--- src/rtl/div_repsub_if.sv ---
// Start/done handshake bundle for the repeated-subtraction divider.
// The operand bus carries the dividend, then the divisor on the next cycle.
interface div_repsub_if #(
    parameter int WIDTH = 16
);
    logic             start;
    logic [WIDTH-1:0] data_in;
    logic [WIDTH-1:0] quotient;
    logic [WIDTH-1:0] remainder;
    logic             busy;
    logic             done;
    logic             div_by_zero;

    modport master (
        output start, data_in,
        input  quotient, remainder, busy, done, div_by_zero
    );

    modport slave (
        input  start, data_in,
        output quotient, remainder, busy, done, div_by_zero
    );
endinterface

--- src/rtl/div_repsub.sv ---
// Sequential unsigned divider: quotient/remainder by repeated subtraction,
// one subtraction per clock while the working remainder is at least the divisor.
module div_repsub #(
    parameter int WIDTH = 16
) (
    input  logic         clk,
    input  logic         rst_n,
    div_repsub_if.slave  bus
);

    typedef enum logic [2:0] {
        IDLE,
        LDA,
        LDB,
        SUB,
        DONE
    } state_t;

    state_t           state;
    logic [WIDTH-1:0] r_q;
    logic [WIDTH-1:0] b_q;
    logic [WIDTH-1:0] q_q;
    logic             dz_q;
    logic             busy_q;
    logic             done_q;

    logic [WIDTH-1:0] diff;
    logic             r_ge_b;
    logic             b_zero;

    assign diff   = r_q - b_q;
    assign r_ge_b = (r_q >= b_q);
    assign b_zero = (b_q == '0);

    // busy/done are registered alongside the state so they change on the same edge
    always_ff @(posedge clk or negedge rst_n) begin
        if (!rst_n) begin
            state  <= IDLE;
            r_q    <= '0;
            b_q    <= '0;
            q_q    <= '0;
            dz_q   <= 1'b0;
            busy_q <= 1'b0;
            done_q <= 1'b0;
        end else begin
            case (state)
                IDLE: begin
                    if (bus.start) begin
                        state  <= LDA;
                        busy_q <= 1'b1;
                    end
                end
                LDA: begin
                    r_q   <= bus.data_in;
                    state <= LDB;
                end
                LDB: begin
                    b_q   <= bus.data_in;
                    q_q   <= '0;
                    dz_q  <= 1'b0;
                    state <= SUB;
                end
                SUB: begin
                    if (b_zero) begin
                        dz_q   <= 1'b1;
                        q_q    <= '1;
                        state  <= DONE;
                        busy_q <= 1'b0;
                        done_q <= 1'b1;
                    end else if (r_ge_b) begin
                        r_q <= diff;
                        q_q <= q_q + WIDTH'(1);
                    end else begin
                        state  <= DONE;
                        busy_q <= 1'b0;
                        done_q <= 1'b1;
                    end
                end
                DONE: begin
                    if (bus.start) begin
                        state  <= LDA;
                        busy_q <= 1'b1;
                        done_q <= 1'b0;
                    end
                end
                default: begin
                    state  <= IDLE;
                    busy_q <= 1'b0;
                    done_q <= 1'b0;
                end
            endcase
        end
    end

    assign bus.quotient    = q_q;
    assign bus.remainder   = r_q;
    assign bus.div_by_zero = dz_q;
    assign bus.busy        = busy_q;
    assign bus.done        = done_q;

endmodule

--- src/flat_wrapper.sv ---
// flat-port wrapper written by rule: the top's interface ports become plain ports
module div_repsub_flat 
#(
    parameter int WIDTH = 16
)
  (clk, rst_n, bus_start, bus_data_in, bus_quotient, bus_remainder, bus_busy, bus_done, bus_div_by_zero);
  div_repsub_if #(.WIDTH(WIDTH)) bus_i ();
  input  logic clk;
  input  logic rst_n;
  input wire logic [$bits(bus_i.start)-1:0] bus_start;
  input wire logic [$bits(bus_i.data_in)-1:0] bus_data_in;
  output wire logic [$bits(bus_i.quotient)-1:0] bus_quotient;
  output wire logic [$bits(bus_i.remainder)-1:0] bus_remainder;
  output wire logic [$bits(bus_i.busy)-1:0] bus_busy;
  output wire logic [$bits(bus_i.done)-1:0] bus_done;
  output wire logic [$bits(bus_i.div_by_zero)-1:0] bus_div_by_zero;
  assign bus_i.start = bus_start;
  assign bus_i.data_in = bus_data_in;
  assign bus_quotient = bus_i.quotient;
  assign bus_remainder = bus_i.remainder;
  assign bus_busy = bus_i.busy;
  assign bus_done = bus_i.done;
  assign bus_div_by_zero = bus_i.div_by_zero;
  div_repsub #(.WIDTH(WIDTH)) u_core (.clk(clk), .rst_n(rst_n), .bus(bus_i));
endmodule
--- config.mk ---
export PLATFORM = asap7
export DESIGN_NAME = div_repsub_flat
export DESIGN_NICKNAME = d
export VERILOG_FILES = /design/src/rtl/div_repsub_if.sv /design/src/rtl/div_repsub.sv /design/src/flat_wrapper.sv
export SDC_FILE = /design/constraint.sdc
export NUM_CORES = 1
export LEC_CHECK = 0
export BUFFER_PORTS_ARGS = -buffer_cell BUFx2_ASAP7_75t_R
export CAP_MARGIN = 20
export CORE_MARGIN = 1
export CORE_UTILIZATION = 25
export CORNER = TC
export DETAILED_ROUTE_END_ITERATION = 10
export GPL_TIMING_DRIVEN = 0
export PLACE_DENSITY = 0.54
export SYNTH_ARGS = -nofsm -noshare
export SYNTH_HDL_FRONTEND = slang
export SYNTH_SLANG_ARGS = --single-unit
export TNS_END_PERCENT = 5
--- constraint.sdc ---
# times in ps, capacitances in fF
create_clock -name clk -period 510 [get_ports clk]
set_input_delay 76.5 -clock clk [delete_from_list [all_inputs] [get_ports clk]]
set_output_delay 76.5 -clock clk [all_outputs]
set_load 1 [all_outputs]
==> results.py, run 1 <==
metrics = {
    "floorplanning": {
        "core_um2": 230,
        "num_io_pins": 54,
        "die_y_um": 17.3,
        "rows": 56,
        "start_util_pct": 25.3,
        "die_area_um2": 298,
        "die_w_um": 17.3,
    },
    "clock_tree": {
        "clk_latency_ps": 64,
        "htreeDepth": 2,
        "cts.sinks": 54,
        "cts.clk_slew.worst_paths_ps": 34,
        "cts_tree": "done",
        "cts_root_buf": "BUFx4",
        "cts_buffers": 5,
        "hold_buffers": 0,
        "clockBufferDepth": 2,
    },
    "routing": {
        "drc_errors": 0,
        "vias_per_cell": 7.04,
        "drtAntennaViolNets": 0,
        "wl_per_cell_um": 2.23,
        "finalWirelength_um": 1510,
        "vias": 4769,
        "first_iter_violations": 98,
        "dr.pass1.iters": 4,
    },
    "timing": {
        "finalHoldViolCount": 0,
        "rsz0062_at_grt": "false",
        "slew_headroom_pct": 18.2,
        "finalMaxSlewViolations": 0,
        "fin_crit_sh_pct": 96.0,
        "setup_ws_ps": 20.3,
        "setup_viol": 0,
        "max_freq_mhz": 2040,
        "worstMarginPinSlew_ps": 262,
        "skew_ps": 5.24,
        "period_minus_slack_ps": 490,
    },
    "critical_path": {
        "cp-endpoint": "u_core.bus.quotient[9]",
        "cpPeakStageDelay_ps": 79,
        "path_max_fanout": 10,
        "end_kind": "flip-flop",
        "crit_chain": "INVx1, AND2x2, FAx1, MAJx2, AOI221x1, OR3x1, AO21x1, AO21x2, AO21x1, AO31x2, BUFx2, AO21x1, AOI22x1",
        "worstReg2RegStart": "u_core.b_q[0]",
        "cp.required_ps": 554,
        "path_class": "flip-flop to flip-flop",
        "regToRegSetupSlack_ps": 20,
        "worst_path_most_repeated_cell": "AO21x1",
        "timing.rr.end": "u_core.bus.quotient[9]",
        "startpoint_type": "flip-flop",
        "startpoint": "u_core.b_q[0]",
        "slowest_stage": "DFFASRHQNx1",
        "r2r_cells": 13,
        "arrival_ps": 534,
    },
    "synth": {
        "synthArstFlopShare_pct": 100,
        "netlist-cell-type-count": 37,
        "synth-xor-area-share_pct": 5.23,
        "ys_seq_area_share_pct": 35.2,
        "synth_area_um2": 58.2,
        "syn_inst": 447,
        "synth_ff_type": "DFFASRHQNx1",
        "synth_comb_area_leader": "compound AO/OA/AOI/OAI gates",
        "yosys.area_share.adder_pct": 1.93,
        "yosys_warnings": 1,
        "avgSynthCellArea_um2": 0.130,
        "synth-compound-area-share_pct": 30.6,
        "synth.ff_latch_count": 54,
        "yosys.area_share.simple_pct": 19.3,
    },
    "final_layout": {
        "mostFrequentLayoutCells": "BUFx2 (75), AO21x1 (58), INVx1 (55)",
        "regArea_um2": 20.5,
        "multi_input_area_um2": 33.2,
        "final_common_cell": "BUFx2",
        "diodes": 0,
        "area_growth_syn_to_layout_pct": 18.4,
        "final_area_um2": 68.9,
        "layout-drive-gt1-share_pct": 33.6,
        "final.fill_count": 1103,
        "stdcell_count": 677,
        "final_net_count": 584,
    },
    "job": {
        "max_cap_violations": 0,
    },
    "place": {
        "io_buffers": 53,
        "place_congestion": 0.561,
        "place_area_um2": 67.7,
        "pre_cts_slack_ps": -14.9,
        "dpl.cell_count": 665,
        "place.detailed.hpwl_um": 1120,
    },
    "global_routing": {
        "grt-ovfl-total": 0,
        "grt_pass1_vias": 4455,
        "grt_pass1_wl_um": 2330,
        "track_usage_pct": 6.07,
        "grt_max_degree": 55,
    },
    "run_status": {
        "outcome": "complete, no violations",
    },
    "power": {
        "vdd_ir_drop_max_v": 0.00310,
        "powerDensity_nw_per_um2": 15200,
        "leakagePower_nw": 47.8,
        "finalPower_w": 0.00105,
    },
    "hold_path": {
        "hp-class": "input port to flip-flop",
    },
}
## cells by family (layout without fill, tap and decap cells)
family	after synthesis	in the layout
AOI/OAI and AO/OA	159	159
DFF	54	54
xor gates and xnor gates	19	19
other	1	54
buffers and inverters	83	148
and+or+nand+nor	123	123
adders and majority gates	8	8
## worst min path at each step
stage,cells after the start,endpoint,startpoint
2_1_floorplan,1,u_core.bus.remainder[15],u_core.bus.remainder[15]
3_3_place_gp,1,u_core.bus.remainder[15],u_core.bus.remainder[15]
3_5_place_dp,1,u_core.bus.remainder[15],u_core.bus.remainder[15]
4_1_cts,2,u_core.b_q[12],bus_data_in[12]
5_1_grt,2,u_core.b_q[12],bus_data_in[12]
6_report,2,u_core.b_q[12],bus_data_in[12]
## metal layers
metal	up-vias	routed length, um	global-route usage [%]	part of all wire (%)
M7	-	0	0	0
M6	0	0	0	0
M5	4	47	1.54	3.1
M4	47	107	1.48	7.1
M3	260	739	12.4	49
M2	2709	615	14.1	41
M1	1749	-	-	-
## power by group
| group | internal [W] | switching, W | total (W) | leakage [nW] |
|---|---|---|---|---|
| combinational | 0.000359 | 0.000385 | 0.000745 | 37.8 |
| clock | 0.0000217 | 0.0000474 | 0.0000691 | 0.981 |
| sequential | 0.000177 | 0.0000570 | 0.000234 | 8.96 |
## layout make-up
class	count	share of cell area, %
Tie cell	54	3.43
Inverter	58	3.74
Multi-Input combinational cell	309	48.2
Sequential cell	54	29.7
Tap cell	112	4.74
Timing Repair Buffer	57	6.20
Clock buffer	5	0.740
Clock inverter	3	0.444
Buffer	25	2.79
## through the flow
| stage | util (%) | setup TNS, ps | hold slack (ps) |
|---|---|---|---|
| floorplan | - | 0 | 55.0 |
| global placement | 29.4 | -66.4 | 57.1 |
| detailed placement | 29.4 | -77.9 | 58.4 |
| global route | 29.9 | 0 | 27.0 |
| CTS | 29.8 | 0 | 28.7 |
| finish | 29.9 | 0 | 31.0 |
## flip-flops by register name, summed over array words and instances, names as in the netlist
| name | cells |
|---|---|
| u_core.bus.done | 1 |
| u_core.state | 3 |
| u_core.bus.remainder | 16 |
| u_core.b_q | 16 |
| u_core.bus.busy | 1 |
| u_core.bus.quotient | 16 |
| u_core.bus.div_by_zero | 1 |
## critical path: cells and delay by family, from the launching register on
| family | cells | cell delay (ps) |
|---|---|---|
| and+or+nand+nor | 2 | 70 |
| AOI/OAI and AO/OA | 7 | 194 |
| DFF | 1 | 79 |
| adders and majority gates | 2 | 68 |
| buffers and inverters | 2 | 54 |
## timing repair
action	in CTS	in global routing
pin swaps	1	2
hold endpoints to repair	0	0
setup buffers	1	3
endpoints found under the setup margin	7	14
resized for setup	0	1
## cell usage after synthesis (all sizes together) (7+ instances only)
cell type | instances | area share (%)
AND2 | 16 | 2.4
AND3 | 12 | 1.8
AND5 | 7 | 1.4
AO21 | 61 | 9.2
AO32 | 11 | 2.2
AOI22 | 12 | 3.0
BUF | 25 | 3.3
DFFASRHQN | 54 | 35
INV | 58 | 4.4
MAJ | 7 | 1.6
NAND2 | 24 | 3.6
NOR2 | 21 | 3.2
OA21 | 24 | 4.2
OA211 | 8 | 1.6
OAI21 | 17 | 3.4
OR2 | 11 | 1.7
OR3 | 18 | 2.7
XNOR2 | 17 | 4.7
No activity file was read; power rests on OpenSTA's default activity.
==> run 2: changes to the inputs <==
ABC_AREA = 1   (was not set)
==> run 2 against run 1 <==
  * Design area grew 5.6%
  * Clock skew shrank 0.31 ps
  * Synthesized cell count grew 12%
  * Non-clock buffer count shrank 13
  * Hold slack lost 1.2 ps
  * Utilization shrank 0.35 points
  * Total power grew 9.8%
  * Area after synthesis grew 6.9%
  * Worst setup slack gained 87 ps
  * Maximum frequency grew 22%
  * Wire length shrank 6.1%
==> results.py, run 2 <==
metrics = {
    "clock_tree": {
        "htreeDepth": 2,
        "clk_latency_ps": 62,
        "clockBufferDepth": 2,
        "cts_tree": "done",
        "hold_buffers": 0,
        "cts_buffers": 5,
        "cts_root_buf": "BUFx4",
        "cts_resized": 0,
        "cts_setup_buffers": 0,
        "cts.sinks": 54,
        "cts.clk_slew.worst_paths_ps": 32,
    },
    "run_status": {
        "outcome": "complete, no violations",
    },
    "timing": {
        "max_freq_mhz": 2480,
        "period_minus_slack_ps": 403,
        "worstMarginPinSlew_ps": 260,
        "finalHoldViolCount": 0,
        "rsz0062_at_grt": "false",
        "setup_viol": 0,
        "fin_tns_setup_ps": 0,
        "fin_crit_sh_pct": 78.9,
        "skew_ps": 4.94,
        "slew_headroom_pct": 18.8,
        "finalMaxSlewViolations": 0,
    },
    "synth": {
        "syn_inst": 501,
        "synthArstFlopShare_pct": 100,
        "synth_area_um2": 62.3,
        "synth_area_leaders": "DFFASRHQNx1 (33%), NAND2x1 (8.4%), NOR2x1 (8.4%)",
        "netlist-cell-type-count": 36,
        "synth_ff_type": "DFFASRHQNx1",
        "synth_top_area_share_pct": 32.9,
        "avgSynthCellArea_um2": 0.124,
        "yosysTopAreaCell": "DFFASRHQNx1",
        "ys_seq_area_share_pct": 32.9,
        "synthTopCellsByCount": "INVx1 (70), NAND2x1 (60), NOR2x1 (60), DFFASRHQNx1 (54), AO21x1 (46)",
        "yosys_warnings": 1,
        "synth.ff_latch_count": 54,
        "post-synth-top-count-cell": "INVx1",
    },
    "global_routing": {
        "grt-ovfl-total": 0,
        "grt_max_degree": 55,
        "grt_pass1_vias": 4186,
        "track_usage_pct": 5.45,
        "grt_pass1_wl_um": 2180,
    },
    "final_layout": {
        "mostFrequentLayoutCells": "INVx1 (70), BUFx2 (63), NOR2x1 (60), NAND2x1 (60)",
        "final_net_count": 634,
        "final_area_um2": 72.8,
        "layout-drive-gt1-share_pct": 27.5,
        "area_growth_syn_to_layout_pct": 16.9,
        "final_common_cell": "INVx1",
        "diodes": 0,
        "final.fill_count": 1271,
    },
    "floorplanning": {
        "rows": 58,
        "core_um2": 246,
        "num_io_pins": 54,
        "start_util_pct": 25.3,
        "die_area_um2": 316,
        "die_y_um": 17.8,
        "die_w_um": 17.8,
    },
    "power": {
        "p_comb_share_pct": 72.7,
        "p_sw_share_pct": 50.9,
        "clockPowerShare_pct": 6.7,
        "internal-power_w": 0.000565,
        "p_seq_share_pct": 20.6,
        "leakagePower_nw": 49.4,
        "vdd_ir_drop_max_v": 0.00368,
        "p_switching_w": 0.000586,
        "finalPower_w": 0.00115,
        "powerDensity_nw_per_um2": 15800,
    },
    "hold_path": {
        "hp-class": "input port to flip-flop",
    },
    "routing": {
        "drc_errors": 0,
        "finalWirelength_um": 1420,
        "dr.pass1.iters": 2,
        "vias": 4421,
        "wl_per_cell_um": 1.94,
        "vias_per_cell": 6.05,
        "first_iter_violations": 65,
        "drtAntennaViolNets": 0,
    },
    "place": {
        "place.detailed.hpwl_um": 1090,
        "io_buffers": 53,
        "place_area_um2": 71.8,
        "place_congestion": 0.555,
    },
    "job": {
        "max_cap_violations": 0,
    },
    "critical_path": {
        "arrival_ps": 449,
        "startpoint_type": "flip-flop",
        "end_kind": "flip-flop",
        "path_class": "flip-flop to flip-flop",
        "cp.required_ps": 556,
        "path_max_fanout": 10,
    },
}
[run 2: changes by cell type in the layout (fill, tap and decap cells not counted), sizes merged, moves of 16 or more]
| cell | delta |
|---|---|
| NOR2 | +40 |
| INV | +19 |
| AND2 | +16 |
| AOI21 | +27 |
| NAND2 | +38 |
[run 2: per-stage QoR]
step | utilization [%] | cells | hold WS (ps) | worst slack [ps]
6_report | 29.6 | 731 | 29.8 | 107
3_5_place_dp | 29.2 | 723 | 55.7 | 109
3_3_place_gp | 29.2 | 723 | 55.3 | 110
2_1_floorplan | - | 554 | 53.9 | 159
4_1_cts | 29.6 | 731 | 30.0 | 106
5_1_grt | 29.6 | 731 | 27.6 | 84.8
[run 2: logic make-up (layout without fill, tap and decap cells)]
group / Yosys count / after routing / synth area share (%)
other: 1 / 54 / 0.0703
adder cells (fa/ha/maj): 2 / 2 / 0.539
AND/OR/NAND/NOR: 180 / 180 / 26.7
flip-flops: 54 / 54 / 32.9
buffers and inverters: 95 / 156 / 8.10
AO/OA/AOI/OAI: 142 / 142 / 24.6
XOR/XNOR: 27 / 27 / 7.05
[run 2: per-layer routing]
metal | share of wire [%] | vias up | GRT usage [%] | wire length, um
M1 | - | 1756 | - | -
M2 | 43 | 2504 | 12.6 | 608
M3 | 49 | 128 | 10.9 | 690
M4 | 5.8 | 33 | 1.78 | 82
M5 | 2.5 | 0 | 1.29 | 36
M6 | 0 | 0 | 0 | 0
M7 | 0 | - | 0 | 0
[run 2: cell type report]
cell class | count | area (um^2) | area share (%)
Multi-Input combinational cell | 351 | 36.7 | 50.4
Sequential cell | 54 | 20.5 | 28.1
Timing Repair Buffer | 53 | 3.86 | 5.31
Inverter | 79 | 3.62 | 4.97
Tap cell | 116 | 3.38 | 4.65
Tie cell | 54 | 2.36 | 3.24
Buffer | 16 | 1.43 | 1.96
Clock buffer | 7 | 0.889 | 1.22
Clock inverter | 1 | 0.0875 | 0.120
[run 2: power groups by stage]
stage | combinational (W) | clock, W | sequential [W]
2_1_floorplan | 0.000732 | 0 | 0.000233
3_5_place_dp | 0.000844 | 0 | 0.000242
4_1_cts | 0.000847 | 0.0000790 | 0.000238
3_3_place_gp | 0.000843 | 0 | 0.000242
5_1_grt | 0.000886 | 0.0000826 | 0.000242
6_report | 0.000837 | 0.0000772 | 0.000237
[run 2: path summary, 6_finish.rpt]
check	start	end	slack (ps)	depth (start not counted)
min reg2reg	u_core.bus.quotient[7]	u_core.bus.quotient[7]	54	1
max reg2reg	u_core.bus.remainder[0]	u_core.bus.remainder[7]	107	11
max in group asynchronous	rst_n	u_core.bus.remainder[11]	396	1
min in group asynchronous	rst_n	u_core.bus.quotient[5]	62	1
min	bus_data_in[4]	u_core.b_q[4]	30	2
max	u_core.bus.remainder[0]	u_core.bus.remainder[7]	107	11
[run 2: worst max-delay path, stage by stage (launching register included)]
cell         delay [ps]
DFFASRHQNx1          80
INVx1                27
NOR2x1               26
FAx1                 39
NAND2x1              18
AOI21x1              26
AOI21x1              27
OAI21x1              35
AOI21x1              23
BUFx3                37
NAND2x1              17
OA21x2               24
==> run 3: changes to the inputs <==
clock period = 395 ps   (was 510 ps; I/O delays follow)
==> run 3 against run 2 <==
  * Worst setup slack worse by 90 ps
  * Combinational power is 33% higher
  * First-iteration DRC count is 11% higher
  * Wire length stayed put
  * Clock skew hardly changed
  * Critical path type unchanged
==> results.py, run 3 (synthesis results as in run 2) <==
metrics = {
    "clock_tree": {
        "hold_buffers": 0,
        "cts_buffers": 5,
        "cts.clk_slew.worst_paths_ps": 32,
        "cts_root_buf": "BUFx4",
        "clk_latency_ps": 62,
        "htreeDepth": 2,
        "cts_tree": "done",
        "cts.sinks": 54,
        "clockBufferDepth": 2,
    },
    "critical_path": {
        "end_kind": "flip-flop",
        "cpPeakStageDelay_ps": 72,
        "path_class": "flip-flop to flip-flop",
        "crit_buf_inv": 3,
        "slowest_stage": "DFFASRHQNx1",
        "regToRegSetupSlack_ps": 18,
        "startpoint_type": "flip-flop",
        "r2r_cells": 11,
        "path_delay_family": "compound AO/OA/AOI/OAI gates",
        "timing.rr.end": "u_core.bus.remainder[9]",
        "path_max_fanout": 10,
        "crit_chain": "INVx2, NOR2x1, FAx1, NAND2x1, AOI21x1, AOI21x1, OAI21x1, AOI21x1, BUFx6f, BUFx4f, OAI21x1",
        "worstReg2RegStart": "u_core.bus.remainder[0]",
        "cp.required_ps": 439,
        "arrival_ps": 421,
        "worst_path_most_repeated_cell": "AOI21x1",
    },
    "floorplanning": {
        "die_area_um2": 316,
        "die_y_um": 17.8,
        "num_io_pins": 54,
        "die_w_um": 17.8,
        "rows": 58,
        "core_um2": 246,
        "start_util_pct": 25.3,
    },
    "timing": {
        "max_freq_mhz": 2650,
        "fin_tns_setup_ps": 0,
        "finalHoldViolCount": 0,
        "slew_headroom_pct": 19.1,
        "period_minus_slack_ps": 377,
        "fin_crit_sh_pct": 95.5,
        "finalMaxSlewViolations": 0,
        "setup_viol": 0,
        "skew_ps": 4.89,
        "holdWs_ps": 12.9,
        "setup_ws_ps": 17.9,
        "worstMarginPinSlew_ps": 259,
    },
    "power": {
        "leakagePower_nw": 50.3,
        "vdd_ir_drop_max_v": 0.00480,
        "finalPower_w": 0.00151,
        "powerDensity_nw_per_um2": 20600,
    },
    "place": {
        "place_congestion": 0.555,
        "dpl.cell_count": 723,
        "io_buffers": 53,
        "pre_cts_slack_ps": -5.52,
        "place.detailed.hpwl_um": 1090,
    },
    "routing": {
        "vias": 4468,
        "wl_per_cell_um": 1.92,
        "drc_errors": 0,
        "vias_per_cell": 6.05,
        "finalWirelength_um": 1420,
        "first_iter_violations": 72,
        "dr.pass1.iters": 3,
        "drtAntennaViolNets": 0,
    },
    "final_layout": {
        "mostFrequentLayoutCells": "INVx1 (68), BUFx2 (63), NOR2x1 (60), NAND2x1 (60)",
        "final_net_count": 641,
        "diodes": 0,
        "final.fill_count": 1278,
        "multi_input_area_um2": 36.7,
        "area_growth_syn_to_layout_pct": 18.0,
        "layout-drive-gt1-share_pct": 28.6,
        "regArea_um2": 20.5,
        "final_common_cell": "INVx1",
        "stdcell_count": 738,
    },
    "hold_path": {
        "min_to": "u_core.b_q[4]",
        "min_from": "bus_data_in[4]",
        "hp-class": "input port to flip-flop",
        "hold_depth": 2,
    },
    "job": {
        "max_cap_violations": 0,
    },
    "run_status": {
        "outcome": "complete, no violations",
    },
    "global_routing": {
        "grt-ovfl-total": 0,
        "track_usage_pct": 5.45,
        "grt_pass1_wl_um": 2190,
        "grt_pass1_vias": 4190,
        "grt_max_degree": 55,
    },
}
==> run 3: changes by cell type in the layout (fill, tap and decap cells not counted) <==
| cell | change |
|---|---|
| BUFx3 | +6 |
| BUFx4f | +1 |
| INVx1 | -2 |
| INVx2 | +2 |
==> run 3: cell type report <==
class                           instances  share of cell area, %
Multi-Input combinational cell        351                   50.0
Sequential cell                        54                   27.9
Timing Repair Buffer                   60                   6.09
Inverter                               79                   4.96
Tap cell                              116                   4.60
Tie cell                               54                   3.21
Buffer                                 16                   1.98
Clock buffer                            7                   1.21
Clock inverter                          1                  0.119
==> run 3: per-stage QoR <==
step	util (%)	cell area [um^2]
final	29.9	73.5
after global routing	29.9	73.5
after CTS	29.6	72.9
after detailed placement	29.2	71.8
after global placement	29.2	71.8
after floorplan	-	64.6
==> run 3: how the worst max path moves through the flow <==
| stage | slack, ps | to | cells past startpoint | from |
|---|---|---|---|---|
| 2_1_floorplan | 44 | u_core.bus.remainder[7] | 11 | u_core.bus.remainder[0] |
| 3_3_place_gp | -5 | u_core.bus.remainder[10] | 11 | u_core.bus.remainder[0] |
| 3_5_place_dp | -6 | u_core.bus.remainder[10] | 11 | u_core.bus.remainder[0] |
| 4_1_cts | 10 | u_core.bus.remainder[7] | 11 | u_core.bus.remainder[0] |
| 5_1_grt | -1 | u_core.bus.remainder[9] | 11 | u_core.bus.remainder[0] |
| 6_report | 18 | u_core.bus.remainder[9] | 11 | u_core.bus.remainder[0] |
==> run 3: power breakdown <==
group          total [W]  leakage (nW)  switching (W)  internal [W]
sequential      0.000305          8.86      0.0000785      0.000227
combinational    0.00111          40.2       0.000628      0.000480
clock          0.0000996          1.24      0.0000561     0.0000435
total            0.00151          50.3       0.000762      0.000750
==> run 3: routing by layer <==
metal / track usage [%] / routed length, um / vias to the layer above
M7: 0 / 0 / -
M6: 0 / 0 / 0
M5: 1.29 / 36 / 0
M4: 1.78 / 84 / 33
M3: 10.9 / 689 / 141
M2: 12.6 / 607 / 2524
M1: - / - / 1770
==> run 3: what timing repair did <==
item,4_1_cts,5_1_grt
setup buffers,1,6
gates resized for setup,1,2
gates cloned,0,0
endpoints found under the setup margin,13,14
pin swaps,0,4
